This run uses the IHP SG13G2 PDK with a modified .lib file. The gates' delay, capacitance and power values were changed, so the results differ from those of the original IHP SG13G2. The other PDK files (.lef, .gds, wire RC) are unchanged.

File: src/rtl/secure_bank_arbiter.sv
// secure_bank_arbiter: two-requester round-robin arbiter in front of a
// password-checked, parity-routed pair of storage banks.
// Each request is latched, its password checked, and its nibble written to
// the odd (left) or even (right) bank. Repeated bad passwords cause a lockout.
module secure_bank_arbiter #(
    parameter int DEPTH       = 4,
    parameter int MAX_FAIL    = 3,
    parameter int LOCK_CYCLES = 8
) (
    input  logic                       clock,
    input  logic                       reset,
    input  logic [3:0]                 secret_pass,
    input  logic [1:0]                 req,
    input  logic [7:0]                 pass_data,
    input  logic [7:0]                 din,
    input  logic                       clear_banks,
    output logic [1:0]                 grant,
    output logic [1:0]                 done,
    output logic [1:0]                 reject,
    output logic                       locked,
    output logic                       en_left,
    output logic                       en_right,
    output logic [$clog2(DEPTH)-1:0]   waddr,
    output logic [3:0]                 dout,
    output logic [$clog2(DEPTH):0]     left_count,
    output logic [$clog2(DEPTH):0]     right_count,
    output logic                       left_full,
    output logic                       right_full
);

    localparam int AW = $clog2(DEPTH);
    localparam int CW = AW + 1;
    localparam int FW = $clog2(MAX_FAIL + 1);
    localparam int LW = $clog2(LOCK_CYCLES + 1);

    localparam logic [CW-1:0] DEPTH_C   = CW'(DEPTH);
    localparam logic [FW-1:0] FAIL_LIM  = FW'(MAX_FAIL);
    localparam logic [LW-1:0] LOCK_LAST = LW'(LOCK_CYCLES - 1);

    typedef enum logic [2:0] {
        S_IDLE,
        S_CHECK,
        S_WRITE,
        S_FAIL,
        S_LOCK
    } state_t;

    // transaction state
    state_t        state_q, state_d;
    logic [1:0]    win_q, win_d;        // one-hot owner of the current transaction
    logic [3:0]    pass_q, pass_d;      // latched password
    logic [3:0]    data_q, data_d;      // latched data nibble
    logic          bad_q, bad_d;        // refusal was a password mismatch
    logic          last_b_q, last_b_d;  // last grant went to B
    logic [FW-1:0] fail_q, fail_d;
    logic [LW-1:0] lock_q, lock_d;
    logic [CW-1:0] lcnt_q, lcnt_d;
    logic [CW-1:0] rcnt_q, rcnt_d;

    // registered outputs
    logic [1:0]    grant_q, grant_d;
    logic [1:0]    done_q, done_d;
    logic [1:0]    reject_q, reject_d;
    logic          locked_q, locked_d;
    logic          en_left_q, en_left_d;
    logic          en_right_q, en_right_d;
    logic [AW-1:0] waddr_q, waddr_d;
    logic [3:0]    dout_q, dout_d;

    logic          pick_b;
    logic          tgt_full;
    logic          pass_ok;
    logic          xfer;

    // next-state, bank bookkeeping and next-output decode
    always_comb begin
        state_d  = state_q;
        win_d    = win_q;
        pass_d   = pass_q;
        data_d   = data_q;
        bad_d    = bad_q;
        last_b_d = last_b_q;
        fail_d   = fail_q;
        lock_d   = lock_q;
        lcnt_d   = lcnt_q;
        rcnt_d   = rcnt_q;
        pick_b   = 1'b0;
        tgt_full = data_q[0] ? (lcnt_q == DEPTH_C) : (rcnt_q == DEPTH_C);
        pass_ok  = (pass_q == secret_pass);

        case (state_q)
            S_IDLE: begin
                if (|req) begin
                    // B wins alone, or on a tie when A was served last
                    pick_b   = req[1] & (~req[0] | ~last_b_q);
                    state_d  = S_CHECK;
                    win_d    = pick_b ? 2'b10 : 2'b01;
                    last_b_d = pick_b;
                    pass_d   = pick_b ? pass_data[7:4] : pass_data[3:0];
                    data_d   = pick_b ? din[7:4] : din[3:0];
                end
            end
            S_CHECK: begin
                bad_d   = ~pass_ok;
                state_d = (pass_ok && !tgt_full) ? S_WRITE : S_FAIL;
            end
            S_WRITE: begin
                state_d = S_IDLE;
                fail_d  = '0;
                if (data_q[0]) begin
                    if (lcnt_q != DEPTH_C) lcnt_d = lcnt_q + 1'b1;
                end else begin
                    if (rcnt_q != DEPTH_C) rcnt_d = rcnt_q + 1'b1;
                end
            end
            S_FAIL: begin
                state_d = S_IDLE;
                // a full-bank refusal does not count toward lockout
                if (bad_q) begin
                    fail_d = fail_q + 1'b1;
                    if (fail_d == FAIL_LIM) begin
                        state_d = S_LOCK;
                        lock_d  = '0;
                    end
                end
            end
            S_LOCK: begin
                if (lock_q == LOCK_LAST) begin
                    state_d = S_IDLE;
                    fail_d  = '0;
                end else begin
                    lock_d = lock_q + 1'b1;
                end
            end
            default: state_d = S_IDLE;
        endcase

        // a clear coinciding with a write leaves just that write in its bank
        if (clear_banks) begin
            lcnt_d = '0;
            rcnt_d = '0;
            if (state_q == S_WRITE) begin
                if (data_q[0]) lcnt_d = CW'(1);
                else           rcnt_d = CW'(1);
            end
        end

        xfer       = (state_d == S_CHECK) || (state_d == S_WRITE) || (state_d == S_FAIL);
        grant_d    = xfer ? win_d : 2'b00;
        done_d     = (state_d == S_WRITE) ? win_d : 2'b00;
        reject_d   = (state_d == S_FAIL) ? win_d : 2'b00;
        locked_d   = (state_d == S_LOCK);
        en_left_d  = (state_d == S_WRITE) &&  data_d[0];
        en_right_d = (state_d == S_WRITE) && !data_d[0];
        waddr_d    = '0;
        if (state_d == S_WRITE) waddr_d = data_d[0] ? lcnt_d[AW-1:0] : rcnt_d[AW-1:0];
        dout_d     = (state_d == S_WRITE) ? data_d : 4'h0;
    end

    // single register bank for the FSM, its datapath and its outputs
    always_ff @(posedge clock or posedge reset) begin
        if (reset) begin
            state_q    <= S_IDLE;
            win_q      <= 2'b00;
            pass_q     <= 4'h0;
            data_q     <= 4'h0;
            bad_q      <= 1'b0;
            last_b_q   <= 1'b1;
            fail_q     <= '0;
            lock_q     <= '0;
            lcnt_q     <= '0;
            rcnt_q     <= '0;
            grant_q    <= 2'b00;
            done_q     <= 2'b00;
            reject_q   <= 2'b00;
            locked_q   <= 1'b0;
            en_left_q  <= 1'b0;
            en_right_q <= 1'b0;
            waddr_q    <= '0;
            dout_q     <= 4'h0;
        end else begin
            state_q    <= state_d;
            win_q      <= win_d;
            pass_q     <= pass_d;
            data_q     <= data_d;
            bad_q      <= bad_d;
            last_b_q   <= last_b_d;
            fail_q     <= fail_d;
            lock_q     <= lock_d;
            lcnt_q     <= lcnt_d;
            rcnt_q     <= rcnt_d;
            grant_q    <= grant_d;
            done_q     <= done_d;
            reject_q   <= reject_d;
            locked_q   <= locked_d;
            en_left_q  <= en_left_d;
            en_right_q <= en_right_d;
            waddr_q    <= waddr_d;
            dout_q     <= dout_d;
        end
    end

    assign grant       = grant_q;
    assign done        = done_q;
    assign reject      = reject_q;
    assign locked      = locked_q;
    assign en_left     = en_left_q;
    assign en_right    = en_right_q;
    assign waddr       = waddr_q;
    assign dout        = dout_q;
    assign left_count  = lcnt_q;
    assign right_count = rcnt_q;
    assign left_full   = (lcnt_q == DEPTH_C);
    assign right_full  = (rcnt_q == DEPTH_C);

endmodule

File: config.mk
export PLATFORM = ihp-sg13g2
export DESIGN_NAME = secure_bank_arbiter
export DESIGN_NICKNAME = d
export VERILOG_FILES = /design/src/rtl/secure_bank_arbiter.sv
export SDC_FILE = /design/constraint.sdc
export NUM_CORES = 1
export LEC_CHECK = 0
export BUFFER_PORTS_ARGS = -buffer_cell sg13g2_buf_2
export CORE_AREA = 22 22 109 112
export DETAILED_ROUTE_END_ITERATION = 6
export DIE_AREA = 0 0 131 134
export GPL_ROUTABILITY_DRIVEN = 0
export LIB_FILES = /design/modified/sg13g2_stdcell_typ_1p20V_25C.lib
export PLACE_DENSITY_LB_ADDON = 0.3
export RECOVER_POWER = 25
export SLEW_MARGIN = 10
export SYNTH_ARGS = -nofsm -noshare
export SYNTH_HDL_FRONTEND = slang
export SYNTH_SLANG_ARGS = --single-unit
File: constraint.sdc
create_clock -name clock -period 1.7 [get_ports clock]
set_clock_uncertainty 0.2 [all_clocks]
set_input_delay 0.34 -clock clock [delete_from_list [all_inputs] [get_ports clock]]
set_output_delay 0.34 -clock clock [all_outputs]
set_load 0.005 [all_outputs]
File: ihp-sg13g2_excerpts/config.mk
# From ihp-sg13g2/config.mk (excerpt)
# The design's config.mk overrides what is set with ?=.
export DONT_USE_CELLS += \
sg13g2_lgcp_1 \
sg13g2_sighold \
sg13g2_slgcp_1 \
sg13g2_dfrbp_2
export CORE_MARGIN ?= 17.5
export PLACE_DENSITY ?= 0.65
export MIN_ROUTING_LAYER    ?= Metal2
export MAX_ROUTING_LAYER    ?= Metal5
File: ihp-sg13g2_excerpts/tech.lef
# From ihp-sg13g2/lef/sg13g2_tech.lef (excerpt)
LAYER Metal2
  TYPE ROUTING ;
  DIRECTION VERTICAL ;
  PITCH 0.48 ;
  WIDTH 0.20 ;
END Metal2
LAYER Metal3
  TYPE ROUTING ;
  DIRECTION HORIZONTAL ;
  PITCH 0.42 ;
  WIDTH 0.20 ;
END Metal3
LAYER Metal4
  TYPE ROUTING ;
  DIRECTION VERTICAL ;
  PITCH 0.48 ;
  WIDTH 0.20 ;
END Metal4
LAYER Metal5
  TYPE ROUTING ;
  DIRECTION HORIZONTAL ;
  PITCH 0.42 ;
  WIDTH 0.20 ;
END Metal5
# From ihp-sg13g2/lef/sg13g2_stdcell.lef (excerpt)
SITE CoreSite
  CLASS CORE ;
  SIZE 0.48 BY 3.78 ;
END CoreSite
File: ihp-sg13g2_excerpts/setRC.tcl
# From ihp-sg13g2/setRC.tcl (excerpt)
# kohm/um and pF/um, for estimates until the routed wires are extracted.
set_layer_rc -layer Metal2 -resistance 2.53519E-03 -capacitance 1.69121E-04
set_layer_rc -layer Metal3 -resistance 1.54329E-03 -capacitance 1.82832E-04
set_layer_rc -layer Metal4 -resistance 6.31424E-04 -capacitance 1.66454E-04
set_layer_rc -layer Metal5 -resistance 6.84051E-04 -capacitance 8.57431E-05
set_wire_rc -signal -resistance 2.07259E-03 -capacitance 1.73072E-04
set_wire_rc -clock -resistance 2.48603E-03 -capacitance 1.44812E-04
File: ihp-sg13g2_excerpts/modified/cells.lib
/* modified .lib (not the original values) */
/* An excerpt, not the whole library; the values are the modified ones that the flow read. It holds,
   for a selection of cell families, the type with the most total area after synthesis of run 1. It
   also covers part of the worst setup path after layout of run 1. Delay tables are given for some
   arcs of that path, cut to the rows and columns near its slews and loads. Where several tables fit
   an arc's edges, the slowest sets its delay; tables that set no delay on this path are left out.
   Further tables are examples, with their first few index points only. Everything else is left out.
   */
/* /design/modified/sg13g2_stdcell_typ_1p20V_25C.lib (modified) */
library (sg13g2_stdcell_typ_1p20V_25C) {
  delay_model : table_lookup;
  capacitive_load_unit (1,pf);
  leakage_power_unit : "1pW";
  time_unit : "1ns";
  voltage_unit : "1V";
  input_threshold_pct_fall : 50;
  input_threshold_pct_rise : 50;
  nom_voltage : 1.2;
  output_threshold_pct_fall : 50;
  output_threshold_pct_rise : 50;
  slew_lower_threshold_pct_fall : 20;
  slew_lower_threshold_pct_rise : 20;
  slew_upper_threshold_pct_fall : 80;
  slew_upper_threshold_pct_rise : 80;
  power_lut_template (POWER_7x7ds1) {
    variable_1 : input_transition_time;
    variable_2 : total_output_net_capacitance;
  }
  lu_table_template (TIMING_DELAY_7x7ds1) {
    variable_1 : input_net_transition;
    variable_2 : total_output_net_capacitance;
  }
  power_lut_template (passive_POWER_7x1ds1) {
    variable_1 : input_transition_time;
  }
  cell (sg13g2_a21oi_1) {
    area : 9.072;
    cell_leakage_power : 95.0159;
    pin (Y) {
      direction : "output";
      function : "!((A1*A2)+B1)";
      timing () {
        related_pin : "A1";
        timing_sense : negative_unate;
        timing_type : combinational;
        cell_rise (TIMING_DELAY_7x7ds1) {
          index_1 ("0.0186, 0.0966");
          index_2 ("0.001, 0.0234");
          values ( \
            "0.0764636, 0.291286", \
            "0.118416, 0.344194" \
          );
        }
      }
    }
    pin (A1) {
      direction : "input";
      capacitance : 0.00286322;
    }
    pin (A2) {
      direction : "input";
      capacitance : 0.00289702;
    }
    pin (B1) {
      direction : "input";
      capacitance : 0.00273438;
    }
  }
  cell (sg13g2_and2_1) {
    area : 9.072;
    cell_leakage_power : 211.919;
    pin (X) {
      direction : "output";
      function : "(A*B)";
      timing () {
        related_pin : "A";
        timing_sense : positive_unate;
        timing_type : combinational;
        cell_fall (TIMING_DELAY_7x7ds1) {
          index_1 ("0.0186, 0.0966, 0.174");
          index_2 ("0.001, 0.0234");
          values ( \
            "0.10374, 0.206628", \
            "0.165485, 0.270938", \
            "0.20397, 0.312371" \
          );
        }
      }
      internal_power () {
        related_pin : "B";
        rise_power (POWER_7x7ds1) {
          index_1 ("0.0186, 0.0966");
          index_2 ("0.001, 0.0234");
          values ( \
            "0.00476777, 0.00501333", \
            "0.00461735, 0.00483717" \
          );
        }
      }
    }
    pin (A) {
      direction : "input";
      capacitance : 0.00213575;
    }
    pin (B) {
      direction : "input";
      capacitance : 0.00213034;
    }
  }
  cell (sg13g2_buf_16) {
    area : 45.36;
    cell_leakage_power : 2244.33;
    pin (X) {
      direction : "output";
      function : "A";
      timing () {
        related_pin : "A";
        timing_sense : positive_unate;
        timing_type : combinational;
        cell_rise (TIMING_DELAY_7x7ds1) {
          index_1 ("0.0186, 0.0966");
          index_2 ("0.001, 0.3744");
          values ( \
            "0.077238, 0.17932", \
            "0.129182, 0.232911" \
          );
        }
      }
    }
    pin (A) {
      direction : "input";
      capacitance : 0.0144924;
    }
  }
  cell (sg13g2_dfrbpq_1) {
    area : 48.9888;
    cell_leakage_power : 781.089;
    pin (Q) {
      direction : "output";
      function : "IQ";
    }
    pin (CLK) {
      direction : "input";
      capacitance : 0.00229883;
      internal_power () {
        rise_power (passive_POWER_7x1ds1) {
          index_1 ("0.0186, 0.0966");
          values ( \
            "0.00673855, 0.0065029" \
          );
        }
      }
    }
    pin (D) {
      direction : "input";
      capacitance : 0.00117828;
    }
    pin (RESET_B) {
      direction : "input";
      capacitance : 0.00422193;
    }
    ff (IQ,IQN) {
      clear : "RESET_B'";
      clocked_on : "CLK";
      next_state : "D";
    }
  }
  cell (sg13g2_dfrbpq_2) {
    area : 50.8032;
    pin (Q) {
      direction : "output";
      function : "IQ";
      timing () {
        related_pin : "CLK";
        timing_sense : non_unate;
        timing_type : rising_edge;
        cell_fall (TIMING_DELAY_7x7ds1) {
          index_1 ("0.0186, 0.0966");
          index_2 ("0.001, 0.0468");
          values ( \
            "0.215167, 0.295628", \
            "0.263641, 0.344009" \
          );
        }
      }
    }
    pin (CLK) {
      direction : "input";
      capacitance : 0.00230662;
    }
    pin (D) {
      direction : "input";
      capacitance : 0.00118132;
    }
    pin (RESET_B) {
      direction : "input";
      capacitance : 0.0042585;
    }
    ff (IQ,IQN) {
      clear : "RESET_B'";
      clocked_on : "CLK";
      next_state : "D";
    }
  }
  cell (sg13g2_inv_1) {
    area : 5.4432;
    cell_leakage_power : 68.0435;
    pin (Y) {
      direction : "output";
      function : "!(A)";
      timing () {
        related_pin : "A";
        timing_sense : negative_unate;
        timing_type : combinational;
        cell_rise (TIMING_DELAY_7x7ds1) {
          index_1 ("0.0186, 0.0966");
          index_2 ("0.001, 0.0234");
          values ( \
            "0.0222099, 0.0916887", \
            "0.0430201, 0.137569" \
          );
        }
      }
    }
    pin (A) {
      direction : "input";
      capacitance : 0.00203589;
    }
  }
  cell (sg13g2_mux2_1) {
    area : 18.144;
    cell_leakage_power : 204.461;
    pin (X) {
      direction : "output";
      function : "(!S*A0)+(S*A1)";
      timing () {
        related_pin : "A1";
        timing_sense : positive_unate;
        timing_type : combinational;
        cell_fall (TIMING_DELAY_7x7ds1) {
          index_1 ("0.0186, 0.0966, 0.174");
          index_2 ("0.001, 0.0234");
          values ( \
            "0.176528, 0.312618", \
            "0.234189, 0.372075", \
            "0.277912, 0.419667" \
          );
        }
      }
      timing () {
        related_pin : "S";
        timing_sense : negative_unate;
        timing_type : combinational;
        when : "(A0 * !A1)";
        cell_fall (TIMING_DELAY_7x7ds1) {
          index_1 ("0.174, 0.3294");
          index_2 ("0.001, 0.0234");
          values ( \
            "0.351744, 0.471658", \
            "0.407283, 0.527369" \
          );
        }
      }
      internal_power () {
        related_pin : "S";
        rise_power (POWER_7x7ds1) {
          index_1 ("0.0186, 0.0966, 0.174");
          index_2 ("0.001, 0.0234");
          values ( \
            "0.00635374, 0.00662016", \
            "0.0062898, 0.00654271", \
            "0.00626796, 0.00647131" \
          );
        }
      }
    }
    pin (A0) {
      direction : "input";
      capacitance : 0.00230786;
    }
    pin (A1) {
      direction : "input";
      capacitance : 0.00239423;
    }
    pin (S) {
      direction : "input";
      capacitance : 0.00419176;
    }
  }
  cell (sg13g2_nand2_1) {
    area : 7.2576;
    cell_leakage_power : 122.681;
    pin (Y) {
      direction : "output";
      function : "!(A*B)";
    }
    pin (A) {
      direction : "input";
      capacitance : 0.00297251;
    }
    pin (B) {
      direction : "input";
      capacitance : 0.00306746;
    }
  }
  cell (sg13g2_nand2b_2) {
    area : 14.5152;
    pin (Y) {
      direction : "output";
      function : "!(!A_N*B)";
      timing () {
        related_pin : "A_N";
        timing_sense : positive_unate;
        timing_type : combinational;
        cell_fall (TIMING_DELAY_7x7ds1) {
          index_1 ("0.0186, 0.0966");
          index_2 ("0.001, 0.0468");
          values ( \
            "0.136426, 0.304937", \
            "0.198267, 0.367142" \
          );
        }
      }
    }
    pin (A_N) {
      direction : "input";
      capacitance : 0.00226567;
    }
    pin (B) {
      direction : "input";
      capacitance : 0.00578413;
    }
  }
  cell (sg13g2_nor2_1) {
    area : 7.2576;
    cell_leakage_power : 122.727;
    pin (Y) {
      direction : "output";
      function : "!(A+B)";
    }
    pin (A) {
      direction : "input";
      capacitance : 0.00316231;
    }
    pin (B) {
      direction : "input";
      capacitance : 0.00303582;
    }
  }
  cell (sg13g2_nor4_2) {
    area : 21.7728;
    pin (Y) {
      direction : "output";
      function : "!(A+B+C+D)";
      timing () {
        related_pin : "C";
        timing_sense : negative_unate;
        timing_type : combinational;
        cell_rise (TIMING_DELAY_7x7ds1) {
          index_1 ("0.0966, 0.174");
          index_2 ("0.001, 0.0468");
          values ( \
            "0.160079, 0.545754", \
            "0.182201, 0.579515" \
          );
        }
      }
    }
    pin (A) {
      direction : "input";
      capacitance : 0.00598924;
    }
    pin (B) {
      direction : "input";
      capacitance : 0.00594585;
    }
    pin (C) {
      direction : "input";
      capacitance : 0.00589894;
    }
    pin (D) {
      direction : "input";
      capacitance : 0.00575533;
    }
  }
  cell (sg13g2_o21ai_1) {
    area : 9.072;
    cell_leakage_power : 107.644;
    pin (Y) {
      direction : "output";
      function : "!((A1+A2)*B1)";
      timing () {
        related_pin : "A1";
        timing_sense : negative_unate;
        timing_type : combinational;
        cell_rise (TIMING_DELAY_7x7ds1) {
          index_1 ("0.0186, 0.0966");
          index_2 ("0.001, 0.0234");
          values ( \
            "0.0929097, 0.310842", \
            "0.132534, 0.355884" \
          );
        }
      }
    }
    pin (A1) {
      direction : "input";
      capacitance : 0.00249495;
    }
    pin (A2) {
      direction : "input";
      capacitance : 0.00247204;
    }
    pin (B1) {
      direction : "input";
      capacitance : 0.00237513;
    }
  }
  cell (sg13g2_or3_1) {
    area : 12.7008;
    cell_leakage_power : 151.185;
    pin (X) {
      direction : "output";
      function : "(A+B+C)";
      timing () {
        related_pin : "A";
        timing_sense : positive_unate;
        timing_type : combinational;
        cell_rise (TIMING_DELAY_7x7ds1) {
          index_1 ("0.0186, 0.0966");
          index_2 ("0.001, 0.0234, 0.039");
          values ( \
            "0.127176, 0.260428, 0.346537", \
            "0.207721, 0.34175, 0.42778" \
          );
        }
      }
    }
    pin (A) {
      direction : "input";
      capacitance : 0.00223104;
    }
    pin (B) {
      direction : "input";
      capacitance : 0.00217376;
    }
    pin (C) {
      direction : "input";
      capacitance : 0.00206665;
    }
  }
  cell (sg13g2_xnor2_1) {
    area : 14.5152;
    cell_leakage_power : 218.139;
    pin (Y) {
      direction : "output";
      function : "!(A^B)";
      timing () {
        related_pin : "A";
        timing_sense : non_unate;
        timing_type : combinational;
        cell_rise (TIMING_DELAY_7x7ds1) {
          index_1 ("0.0186, 0.0966, 0.174");
          index_2 ("0.001, 0.0234");
          values ( \
            "0.0794183, 0.272166", \
            "0.119629, 0.319131", \
            "0.144609, 0.359696" \
          );
        }
      }
    }
    pin (A) {
      direction : "input";
      capacitance : 0.00522826;
    }
    pin (B) {
      direction : "input";
      capacitance : 0.00473213;
    }
  }
}
(results with the modified .lib)
* Use of the excerpt's cells after synthesis of run 1 *
cells by type
  cell                           count  area (um^2)
  dfrbpq_1                       40     1,959.6
  mux2_1                         21     381.0
  and2_1                         15     136.1
  o21ai_1                        11     99.8
  nor2_1                         13     94.3
  xnor2_1                        6      87.1
  inv_1                          15     81.6
  a21oi_1                        8      72.6
  nand2_1                        7      50.8
  buf_16                         1      45.4
  nand2b_2                       2      29.0
  or3_1                          2      25.4
  nor4_2                         1      21.8
  types not in the excerpt (16)  38     393.6
  all cells                      180    3,478.1

* Cell delays on the worst setup path of the routed design of run 1 *
Extracted parasitics: loads include the wires, and delays are computed at the effective capacitance, not at the whole load.

start of the path
  kind = register to register
  launch clock arrival = 0.3120 ns

arc by arc
  cell      timing arc  transitions   input wire delay (ns)  slew at the input (ns)  output load (pF)  cell delay (ns)  output arrival (ns)
  dfrbpq_2  CLK to Q    rise to fall  0.0000                 0.0542                  0.0111            0.2550           0.5671
  nand2b_2  A_N to Y    fall to fall  0.0001                 0.0394                  0.0181            0.2159           0.7831
  nor4_2    C to Y      fall to rise  0.0003                 0.1135                  0.0131            0.2678           1.0511
  mux2_1    S to X      rise to fall  0.0002                 0.2377                  0.0107            0.4263           1.4776
  mux2_1    A1 to X     fall to fall  0.0002                 0.1022                  0.0025            0.2466           1.7244
  and2_1    A to X      fall to fall  0.0000                 0.0647                  0.0034            0.1513           1.8757

end of the path
  arrival time = 1.8757 ns
  required time = 1.6730 ns
  setup slack = -0.2027 ns

(results with the modified .lib)
==> reports/qor.txt, run 1 <==
================================================================================
Cell depth of the worst flop-to-flop path                                      5
Setup repair after global routing missed its margin                         true
Clock Latency Late Sink                                                  0.32 ns
Net count of the finished layout                                             334
Fillcell total                                                               374
Count of mapped cells out of synthesis                                       180
Total die area                                                        17,600 um2
Post-synthesis cell area                                                3480 um2
Count leader, synth                                                 sg13g2_dfrbpq_1
Power per Cell Area                                                   489 nW/um2
Logic pwr share                                                            35.8%
Start-to-end type of the worst setup path                                reg2reg
Number of detailed-routing iterations run before antenna repair                4
Bufs on Longest Clock Path                                                     2
End of the critical path                                            waddr[1]$_DFF_PP0_
Number of stages on the worst hold path                                        2
Post-route minimum period                                                1.90 ns
Proportion of power drawn by the clock network                             17.3%
Max-fanout violation count                                                     0
Global-route usage over all layers                                         5.44%
Setup TNS Final                                                         -1.92 ns
Largest net degree at the start of global routing                              9
Run status                                                          complete, but fails checks
CTS root buffer                                                     sg13g2_buf_4
Iteration-0 DRC count of the detailed router                                  80
Setup-failing EPs final                                                       24
CTS Hold Bufs                                                                  0
Sw frac                                                                    29.1%
DRC violations left                                                            0
Routed wire per std cell                                                 21.4 um
Well-tap cell count                                                            0
Fin util                                                                   62.1%
Beginning of the critical path                                      locked$_DFF_PP0_
Clock tree from TritonCTS                                                   done
Required time of the critical path                                       1.67 ns
Fraction of synthesized cell area taken by the top area cell type          56.3%
Internal power component                                                 1.63 mW
Leading area contributor after synthesis                            sg13g2_dfrbpq_1
Clock-pin slew on the worst setup and hold paths                         0.06 ns
Path category of the worst min-delay check                                in2reg
Count of input and output buffers                                             47
Arr. time, crit path                                                     1.88 ns
Via count of the first global-routing pass                                 1,712
Final Hold Fails                                                               0
Overall die width                                                         131 um
Number of clock buffers inserted by TritonCTS                                  9
Net switching component of the power                                    0.669 mW
Power Total                                                              2.30 mW
Worst Setup End Kind                                                    register
Number of rows in the core area                                               23
Synth area leaders                                                  sg13g2_dfrbpq_1 56%, sg13g2_mux2_1 11%, sg13g2_and2_1 3.9%
Number of maximum-capacitance violations                                       0
Largest fanout of any net on the critical path                                 4
Leakage dissipation                                                       243 nW
Via-to-Cell Ratio                                                           5.05
Reg2Reg Launch Point                                                locked$_DFF_PP0_
Sequential share of power                                                  46.8%
Die height                                                                134 um
Global-route wire length before repair                                 10,500 um
CTS H-Tree Depth                                                               3
Synth warn                                                                     1
Number of sinks handled by clock tree synthesis                               40
Actual slew at the worst max-slew pin                                   0.346 ns
Core footprint                                                          7550 um2
Register bit count reported by yosys                                          40
Highest attainable clock frequency                                       526 MHz
ANT nets after route                                                           0
Number of pins exceeding their max-slew limit in the final report              0
Sequential share of the synthesized area                                   56.3%
Reg-to-reg critical path endpoint                                   waddr[1]$_DFF_PP0_
Fraction of layout instances using a drive strength above 1                28.7%
Top-level I/O count                                                           48
Area growth from synthesis to final layout                                 35.0%
Total gr overflow                                                              0
Peak ir drop on the vdd network                                          4710 uV
Final worst slack                                                      -0.203 ns
Final worst-path cycle share                                                112%
Minimum setup slack after placement                                    -0.293 ns
Worst slew margin                                                          86.2%
Violated checks                                                     negative setup slack
Sum of routed wire length over all layers                                6730 um
Number of inserted diodes                                                      0
Nets in the synthesized netlist                                              205
Commonest cells in the netlist                                      40 x sg13g2_dfrbpq_1, 21 x sg13g2_mux2_1, 15 x sg13g2_and2_1, 15 x sg13g2_inv_1, 13 x sg13g2_nor2_1
Worst reg-to-reg setup slack                                            -0.20 ns
Starting density of the core                                               46.0%
Post-Syn Area per Cell                                                  19.3 um2
Distinct cell type count of the synthesized netlist                           29
Category of the worst setup path launch point                           register
DPL Wire Length                                                          5280 um
Antenna violations before repair                                               0
Most used DFF post-synth                                            sg13g2_dfrbpq_1
Routed vias                                                                1,587
================================================================================
## metrics by stage
step | instances | cell area [um2] | hold WS, ns
global route | 314 | 4690 | 0.0701
CTS | 311 | 4610 | 0.0399
finish | 314 | 4690 | 0.0692
floorplan | 180 | 3490 | 0.157
detailed placement | 278 | 4240 | 0.188
global placement | 278 | 4240 | 0.181
## power by group through the flow
| stage | Clock (mW) | Sequential, mW | Combinational, mW |
|---|---|---|---|
| floorplan | 0 | 1.08 | 0.419 |
| global placement | 0 | 1.08 | 0.672 |
| detailed placement | 0 | 1.08 | 0.684 |
| CTS | 0.412 | 1.07 | 0.785 |
| global route | 0.450 | 1.09 | 0.917 |
| finish | 0.398 | 1.08 | 0.822 |
## logic make-up (layout without fill, tap and decap cells)
family	after synthesis	in the layout	synth area share, %
DFF	40	40	56.3
and+or+nand+nor	68	68	18.6
xor gates and xnor gates	6	6	2.50
AOI/OAI and AO/OA	24	24	6.62
buffers and inverters	21	155	4.96
muxes	21	21	11.0
## final cells by class
cell class | count | area, um2 | area share (%)
clock buffers | 16 | 181 | 3.87
inverters | 16 | 94.3 | 2.01
multi-input cells | 119 | 1410 | 30.0
flip-flops and latches | 40 | 1970 | 41.9
repair buffers | 123 | 1040 | 22.2
## per-layer routing
layer | global-route usage, % | share of wire [%] | vias up | wire length [um]
Metal2 | 14.3 | 55 | 674 | 3720
Metal4 | 0 | 1.1 | 0 | 73
Metal1 | - | - | 898 | -
Metal3 | 8.28 | 44 | 15 | 2930
Metal5 | 0 | 0 | - | 0
## registers in the layout, indices dropped and copies added, names as in the netlist
signal	flops
data_q	4
lock_q	4
pass_q	4
dout	3
left_count	3
right_count	3
done	2
fail_q	2
grant	2
reject	2
state_q	2
waddr	2
win_q	2
bad_q	1
en_left	1
en_right	1
last_b_q	1
locked	1
## worst min-delay path by stage
stage                                      from                    endpoint  slack [ns]
after global placement    lock_q[3]$_DFFE_PP0P_       lock_q[3]$_DFFE_PP0P_        0.18
after global routing                clear_banks  right_count[2]$_DFFE_PP0P_        0.07
after CTS                           clear_banks  right_count[2]$_DFFE_PP0P_        0.04
after detailed placement  lock_q[2]$_DFFE_PP0P_       lock_q[2]$_DFFE_PP0P_        0.19
after floorplan           lock_q[2]$_DFFE_PP0P_       lock_q[2]$_DFFE_PP0P_        0.16
final                               clear_banks  right_count[2]$_DFFE_PP0P_        0.07
## timing repair
item / 4_1_cts / 5_1_grt
pin swaps: 19 / 16
setup buffers: 17 / 4
hold endpoints to repair: 0 / 0
gates resized for setup: 12 / 9
setup endpoints to repair: 26 / 32
## placed cells by master (no fill, tap or decap), types with 4 or more instances in the layout
cell type	netlist	layout
sg13g2_nor2b_1	7	7
sg13g2_xnor2_1	6	6
sg13g2_mux2_1	21	21
sg13g2_nand2_1	7	6
sg13g2_inv_1	15	14
sg13g2_and2_1	15	14
sg13g2_nor4_2	1	4
sg13g2_a21oi_1	8	5
sg13g2_dfrbpq_2	0	4
sg13g2_buf_4	1	9
sg13g2_buf_1	2	72
sg13g2_o21ai_1	11	11
sg13g2_buf_2	1	55
sg13g2_dfrbpq_1	40	36
sg13g2_nor2_1	13	12
## worst max-delay path: stages (launching register included)
cell	delay, ns
sg13g2_dfrbpq_2	0.26
sg13g2_nand2b_2	0.22
sg13g2_nor4_2	0.27
sg13g2_mux2_1	0.43
sg13g2_mux2_1	0.25
sg13g2_and2_1	0.15
Note: power is estimated with default switching activity, not from simulation.
==> inputs of run 2 (changes only) <==
Settings changed: RECOVER_POWER 25 to 100, REMOVE_ABC_BUFFERS set to 1.
(results with the modified .lib)
==> run 2 against run 1 <==
Effect of this change: wire length grew 1.8%; power decreased by 4.0%; the run still ends with negative setup slack unresolved; global-route usage increased by 0.069 points; register-to-register slack got worse by 0.09 ns; core utilization decreased by 2.1 points; critical path depth stayed put; cell count fell by 2.9%; first-iteration DRC count down 7.5%; fmax is 4.5% lower.
==> reports/qor.txt, run 2 (synthesized netlist as in run 1, its figures left out) <==
================================================================================
Post-route cell area                                                    4530 um2   was 4690 um2
Die height                                                                134 um   unchanged
Core footprint                                                          7550 um2   unchanged
ANT nets after route                                                           0   unchanged
Largest net degree at the start of global routing                              9   unchanged
DRC violations left                                                            0   unchanged
Number of inserted diodes                                                      0   unchanged
Sw frac                                                                    29.8%   was 29.1%
Start-to-end type of the worst setup path                                reg2reg   unchanged
Start point of the worst hold path                                   clear_banks   unchanged
Minimum setup slack after placement                                    -0.325 ns   was -0.293 ns
Antenna violations before repair                                               0   unchanged
Top-level I/O count                                                           48   unchanged
Number of pins exceeding their max-slew limit in the final report              0   unchanged
Post-route minimum period                                                1.99 ns   was 1.90 ns
Buf+Inv Stages, Crit Path                                                      0   unchanged
Worst Setup End Kind                                                    register   unchanged
Bufs on Longest Clock Path                                                     2   unchanged
Clock tree from TritonCTS                                                   done   unchanged
Global-route wire length before repair                                 10,500 um   unchanged
Proportion of power drawn by the clock network                             15.9%   was 17.3%
Category of the worst setup path launch point                           register   unchanged
Leakage dissipation                                                       243 nW   about the same
Routed vias                                                                1,601   was 1,587
Total gr overflow                                                              0   unchanged
Critical-path cell with the highest stage delay                     sg13g2_mux2_1   unchanged
Reg2Reg Launch Point                                                locked$_DFF_PP0_   unchanged
Placed cell area                                                        4270 um2   was 4240 um2
Internal power component                                                 1.55 mW   was 1.63 mW
Highest attainable clock frequency                                       502 MHz   was 526 MHz
Largest fanout of any net on the critical path                                 6   was 4
Top library cells by usage in the layout, fill and taps aside       83 x sg13g2_buf_1, 36 x sg13g2_buf_2, 35 x sg13g2_dfrbpq_1   was 72 x sg13g2_buf_1, 55 x sg13g2_buf_2, 36 x sg13g2_dfrbpq_1
Sequential cell area                                                    1970 um2   about the same
Max-fanout violation count                                                     0   unchanged
Run status                                                          complete, but fails checks   unchanged
Sequential share of power                                                  48.7%   was 46.8%
Total die area                                                        17,600 um2   unchanged
Slowest Stage Delay on Critical Path                                     0.42 ns   was 0.43 ns
DPL Wire Length                                                          5370 um   was 5280 um
Logic pwr share                                                            35.4%   was 35.8%
Number of rows in the core area                                               23   unchanged
Peak ir drop on the vdd network                                          3330 uV   was 4710 uV
Violated checks                                                     negative setup slack   unchanged
Arr. time, crit path                                                     1.95 ns   was 1.88 ns
Most common cell after layout, fill and taps aside                  sg13g2_buf_1   unchanged
Worst slew margin                                                          89.3%   was 86.2%
Final Hold Fails                                                               0   unchanged
Via count of the first global-routing pass                                 1,668   was 1,712
Routed wire per std cell                                                 22.5 um   was 21.4 um
Setup-failing EPs final                                                       19   was 24
Count of input and output buffers                                             47   unchanged
Actual slew at the worst max-slew pin                                   0.267 ns   was 0.346 ns
Number of maximum-capacitance violations                                       0   unchanged
Via-to-Cell Ratio                                                           5.25   was 5.05
Starting density of the core                                               46.0%   unchanged
Power per Cell Area                                                   486 nW/um2   was 489 nW/um2
Worst hold slack after final layout                                    0.0609 ns   was 0.0692 ns
Path category of the worst min-delay check                                in2reg   unchanged
Setup repair after global routing missed its margin                         true   unchanged
CTS root buffer                                                     sg13g2_buf_4   unchanged
Global-route usage over all layers                                         5.51%   was 5.44%
Final worst-path cycle share                                                117%   was 112%
Beginning of the critical path                                      locked$_DFF_PP0_   unchanged
Final worst slack                                                      -0.293 ns   was -0.203 ns
Number of clock buffers inserted by TritonCTS                                  9   unchanged
Worst path most repeated cell                                       sg13g2_mux2_1   unchanged
Net count of the finished layout                                             332   was 334
Clock-pin slew on the worst setup and hold paths                         0.06 ns   about the same
Cells along the critical path                                       nand2b_2, nor4_2, mux2_1, mux2_1, and2_1   unchanged
Sum of routed wire length over all layers                                6850 um   was 6730 um
Area growth from synthesis to final layout                                 30.4%   was 35.0%
Biggest registers after layout                                      data_q x4, lock_q x4, pass_q x4   unchanged
Iteration-0 DRC count of the detailed router                                  74   was 80
Required time of the critical path                                       1.66 ns   was 1.67 ns
Well-tap cell count                                                            0   unchanged
CTS H-Tree Depth                                                               3   unchanged
Fillcell total                                                               411   was 374
Fin util                                                                   60.0%   was 62.1%
Number of detailed-routing iterations run before antenna repair                4   unchanged
CTS Hold Bufs                                                                  0   unchanged
Number of sinks handled by clock tree synthesis                               40   unchanged
Fraction of layout instances using a drive strength above 1                21.0%   was 28.7%
Clock Latency Late Sink                                                  0.31 ns   was 0.32 ns
Crit-path leading delay family                                      simple AND/OR/NAND/NOR gates   was multiplexers
Net switching component of the power                                    0.657 mW   was 0.669 mW
Overall die width                                                         131 um   unchanged
Multi-input logic area                                                  1370 um2   was 1410 um2
================================================================================
==> run 2: stage by stage <==
step	setup TNS (ns)	std cells	power (mW)
after floorplan	-1.07	175	1.45
after global placement	-3.65	283	1.77
after CTS	-1.60	297	2.19
after detailed placement	-4.01	283	1.79
final	-1.89	305	2.20
after global routing	-4.76	305	2.35
==> run 2: layout make-up <==
| cell class | count | share of cell area, % |
|---|---|---|
| timing repair buffer | 121 | 21.5 |
| clock buffer | 9 | 2.88 |
| multi-input combinational | 119 | 30.2 |
| sequential | 40 | 43.4 |
| inverter | 16 | 1.96 |
==> run 2: worst paths after layout <==
path,end,slack [ns],cells past startpoint
max in group asynchronous,reject[1]$_DFF_PP0_,0.59,4
hold reg to reg,lock_q[2]$_DFFE_PP0P_,0.20,1
setup / recovery,waddr[1]$_DFF_PP0_,-0.29,5
min in group asynchronous,en_left$_DFF_PP0_,0.22,2
setup reg to reg,waddr[1]$_DFF_PP0_,-0.29,5
hold / removal,right_count[2]$_DFFE_PP0P_,0.06,2
==> run 2: power groups by stage <==
stage               Clock, mW  Sequential [mW]  Combinational, mW
finish                  0.351             1.07              0.780
global route            0.391             1.09              0.871
CTS                     0.364             1.07              0.752
detailed placement          0             1.08              0.717
global placement            0             1.08              0.694
floorplan                   0             1.09              0.360
==> run 2: layer usage <==
| layer | share of wire [%] | vias to the layer above | global-route usage (%) | wire, um |
|---|---|---|---|---|
| Metal5 | 0 | - | 0 | 0 |
| Metal4 | 2.4 | 0 | 0 | 162 |
| Metal3 | 43 | 22 | 8.58 | 2930 |
| Metal1 | - | 895 | - | - |
| Metal2 | 55 | 684 | 14.2 | 3760 |
==> run 2: what timing repair did <==
action / in CTS / in global routing
endpoints found under the setup margin: 23 / 30
gates resized for setup: 9 / 8
setup buffers: 5 / 10
pin swaps: 9 / 10
==> inputs of run 3 (changes only) <==
Settings changed: CORE_AREA 22 22 109 112 to 22 22 116 119, DIE_AREA 0 0 131 134 to 0 0 138 141, SKIP_CTS_REPAIR_TIMING set to 1.
(results with the modified .lib)
==> run 3 against run 2 <==
Effect of this change: the run still ends with negative setup slack unresolved; wire length fell by 5.6%; sequential share of layout area rose by 0.16 points; critical endpoint unchanged; sequential power barely moved; worst setup slack improved by 0.075 ns; core utilization fell by 8.9 points; combinational power fell by 1%; largest power group unchanged; non-clock buffer count fell by 7; critical path depth did not move.
==> reports/qor.txt, run 3 (synthesized netlist as in run 1, its figures left out) <==
================================================================================
Logic pwr share                                                            35.1%   was 35.4%
Actual slew at the worst max-slew pin                                   0.274 ns   was 0.267 ns
Slowest Stage Delay on Critical Path                                     0.40 ns   was 0.42 ns
Total gr overflow                                                              0   unchanged
Number of detailed-routing iterations run before antenna repair                4   unchanged
Critical-path cell with the highest stage delay                     sg13g2_mux2_1   unchanged
Routed wire per std cell                                                 21.7 um   was 22.5 um
Clock Latency Late Sink                                                  0.31 ns   about the same
Via-to-Cell Ratio                                                           5.27   was 5.25
Largest fanout of any net on the critical path                                 6   unchanged
Routed vias                                                                1,569   was 1,601
Crit-path leading delay family                                      simple AND/OR/NAND/NOR gates   unchanged
Leakage dissipation                                                       330 nW   was 243 nW
Sum of routed wire length over all layers                                6470 um   was 6850 um
Net count of the finished layout                                             325   was 332
Fin util                                                                   51.1%   was 60.0%
Buf+Inv Stages, Crit Path                                                      0   unchanged
Clock-pin slew on the worst setup and hold paths                         0.06 ns   about the same
Count of input and output buffers                                             47   unchanged
DPL Wire Length                                                          5090 um   was 5370 um
Overall die width                                                         138 um   was 131 um
Post-route minimum period                                                1.92 ns   was 1.99 ns
Clock tree from TritonCTS                                                   done   unchanged
Power Total                                                              2.19 mW   was 2.20 mW
Category of the worst setup path launch point                           register   unchanged
Number of clock buffers inserted by TritonCTS                                  9   unchanged
Violated checks                                                     negative setup slack   unchanged
Top library cells by usage in the layout, fill and taps aside       74 x sg13g2_buf_1, 36 x sg13g2_buf_2, 34 x sg13g2_dfrbpq_1   was 83 x sg13g2_buf_1, 36 x sg13g2_buf_2, 35 x sg13g2_dfrbpq_1
Setup-failing EPs final                                                       11   was 19
Peak ir drop on the vdd network                                          5360 uV   was 3330 uV
Global-route usage over all layers                                         4.67%   was 5.51%
Power per Cell Area                                                   485 nW/um2   was 486 nW/um2
Top-level I/O count                                                           48   unchanged
Run status                                                          complete, but fails checks   unchanged
CTS root buffer                                                     sg13g2_buf_4   unchanged
Cells along the critical path                                       nand2b_2, nor4_2, mux2_1, mux2_1, and2_1   unchanged
Fraction of layout instances using a drive strength above 1                23.5%   was 21.0%
Number of placed instances, taps included                                    276   was 283
Core footprint                                                          8850 um2   was 7550 um2
Number of maximum-capacitance violations                                       0   unchanged
Worst path most repeated cell                                       sg13g2_mux2_1   unchanged
Internal power component                                                 1.56 mW   was 1.55 mW
Worst hold slack after final layout                                    0.0571 ns   was 0.0609 ns
Final Hold Fails                                                               0   unchanged
Net switching component of the power                                    0.631 mW   was 0.657 mW
Most common cell after layout, fill and taps aside                  sg13g2_buf_1   unchanged
Well-tap cell count                                                            0   unchanged
Number of pins exceeding their max-slew limit in the final report              0   unchanged
Required time of the critical path                                       1.67 ns   was 1.66 ns
Start-to-end type of the worst setup path                                reg2reg   unchanged
Total die area                                                        19,500 um2   was 17,600 um2
Arr. time, crit path                                                     1.88 ns   was 1.95 ns
Number of sinks handled by clock tree synthesis                               40   unchanged
Iteration-0 DRC count of the detailed router                                  59   was 74
Final worst slack                                                      -0.218 ns   was -0.293 ns
Worst Setup End Kind                                                    register   unchanged
Biggest registers after layout                                      data_q x4, lock_q x4, pass_q x4   unchanged
Final worst-path cycle share                                                113%   was 117%
Max-fanout violation count                                                     0   unchanged
CTS H-Tree Depth                                                               3   unchanged
Setup repair after global routing missed its margin                         true   unchanged
Fillcell total                                                               506   was 411
Path category of the worst min-delay check                                in2reg   unchanged
Sequential share of power                                                  48.9%   was 48.7%
Setup TNS Final                                                         -1.18 ns   was -1.89 ns
Number of inserted diodes                                                      0   unchanged
Bufs on Longest Clock Path                                                     2   unchanged
Antenna violations before repair                                               0   unchanged
Sw frac                                                                    28.7%   was 29.8%
Largest net degree at the start of global routing                              9   unchanged
Number of rows in the core area                                               25   was 23
Proportion of power drawn by the clock network                             16.0%   was 15.9%
Starting density of the core                                               39.3%   was 46.0%
Global-route wire length before repair                                   9890 um   was 10,500 um
ANT nets after route                                                           0   unchanged
Die height                                                                141 um   was 134 um
Worst slew margin                                                          89.1%   was 89.3%
Highest attainable clock frequency                                       521 MHz   was 502 MHz
DRC violations left                                                            0   unchanged
Area growth from synthesis to final layout                                 30.0%   was 30.4%
Via count of the first global-routing pass                                 1,646   was 1,668
Final non-filler cell total                                                  298   was 305
================================================================================
## run 3: layout make-up
type / count / area, um2 / area share, %
Clock buffer: 9 / 131 / 2.89
Inverter: 16 / 90.7 / 2.01
Multi-Input combinational cell: 119 / 1370 / 30.3
Sequential cell: 40 / 1970 / 43.6
Timing Repair Buffer: 114 / 958 / 21.2
## run 3: routing by layer
| layer | vias to the layer above | track usage (%) | wire length [um] |
|---|---|---|---|
| Metal1 | 872 | - | - |
| Metal2 | 677 | 11.9 | 3600 |
| Metal3 | 20 | 7.37 | 2720 |
| Metal4 | 0 | 0.0735 | 153 |
| Metal5 | - | 0 | 0 |
## run 3: final timing paths
check / startpoint / end / slack [ns] / cells after the start
setup / recovery: locked$_DFF_PP0_ / waddr[1]$_DFF_PP0_ / -0.22 / 5
min in group asynchronous: reset / en_left$_DFF_PP0_ / 0.24 / 2
setup reg to reg: locked$_DFF_PP0_ / waddr[1]$_DFF_PP0_ / -0.22 / 5
hold / removal: clear_banks / left_count[2]$_DFFE_PP0P_ / 0.06 / 2
hold reg to reg: lock_q[3]$_DFFE_PP0P_ / lock_q[3]$_DFFE_PP0P_ / 0.20 / 1
max in group asynchronous: reset / en_right$_DFF_PP0_ / 0.67 / 3
## run 3: per-stage QoR
step	cell area [um2]	setup slack [ns]
after floorplan	3390	-0.145
after global placement	4220	-0.241
after detailed placement	4220	-0.298
after CTS	4350	-0.209
after global routing	4520	-0.302
final	4520	-0.218
## run 3: power groups by stage
stage | logic, mW | clock network (mW) | registers, mW
after global placement | 0.674 | 0 | 1.07
after floorplan | 0.360 | 0 | 1.09
after CTS | 0.686 | 0.365 | 1.07
final | 0.771 | 0.351 | 1.07
after detailed placement | 0.685 | 0 | 1.08
after global routing | 0.864 | 0.397 | 1.09
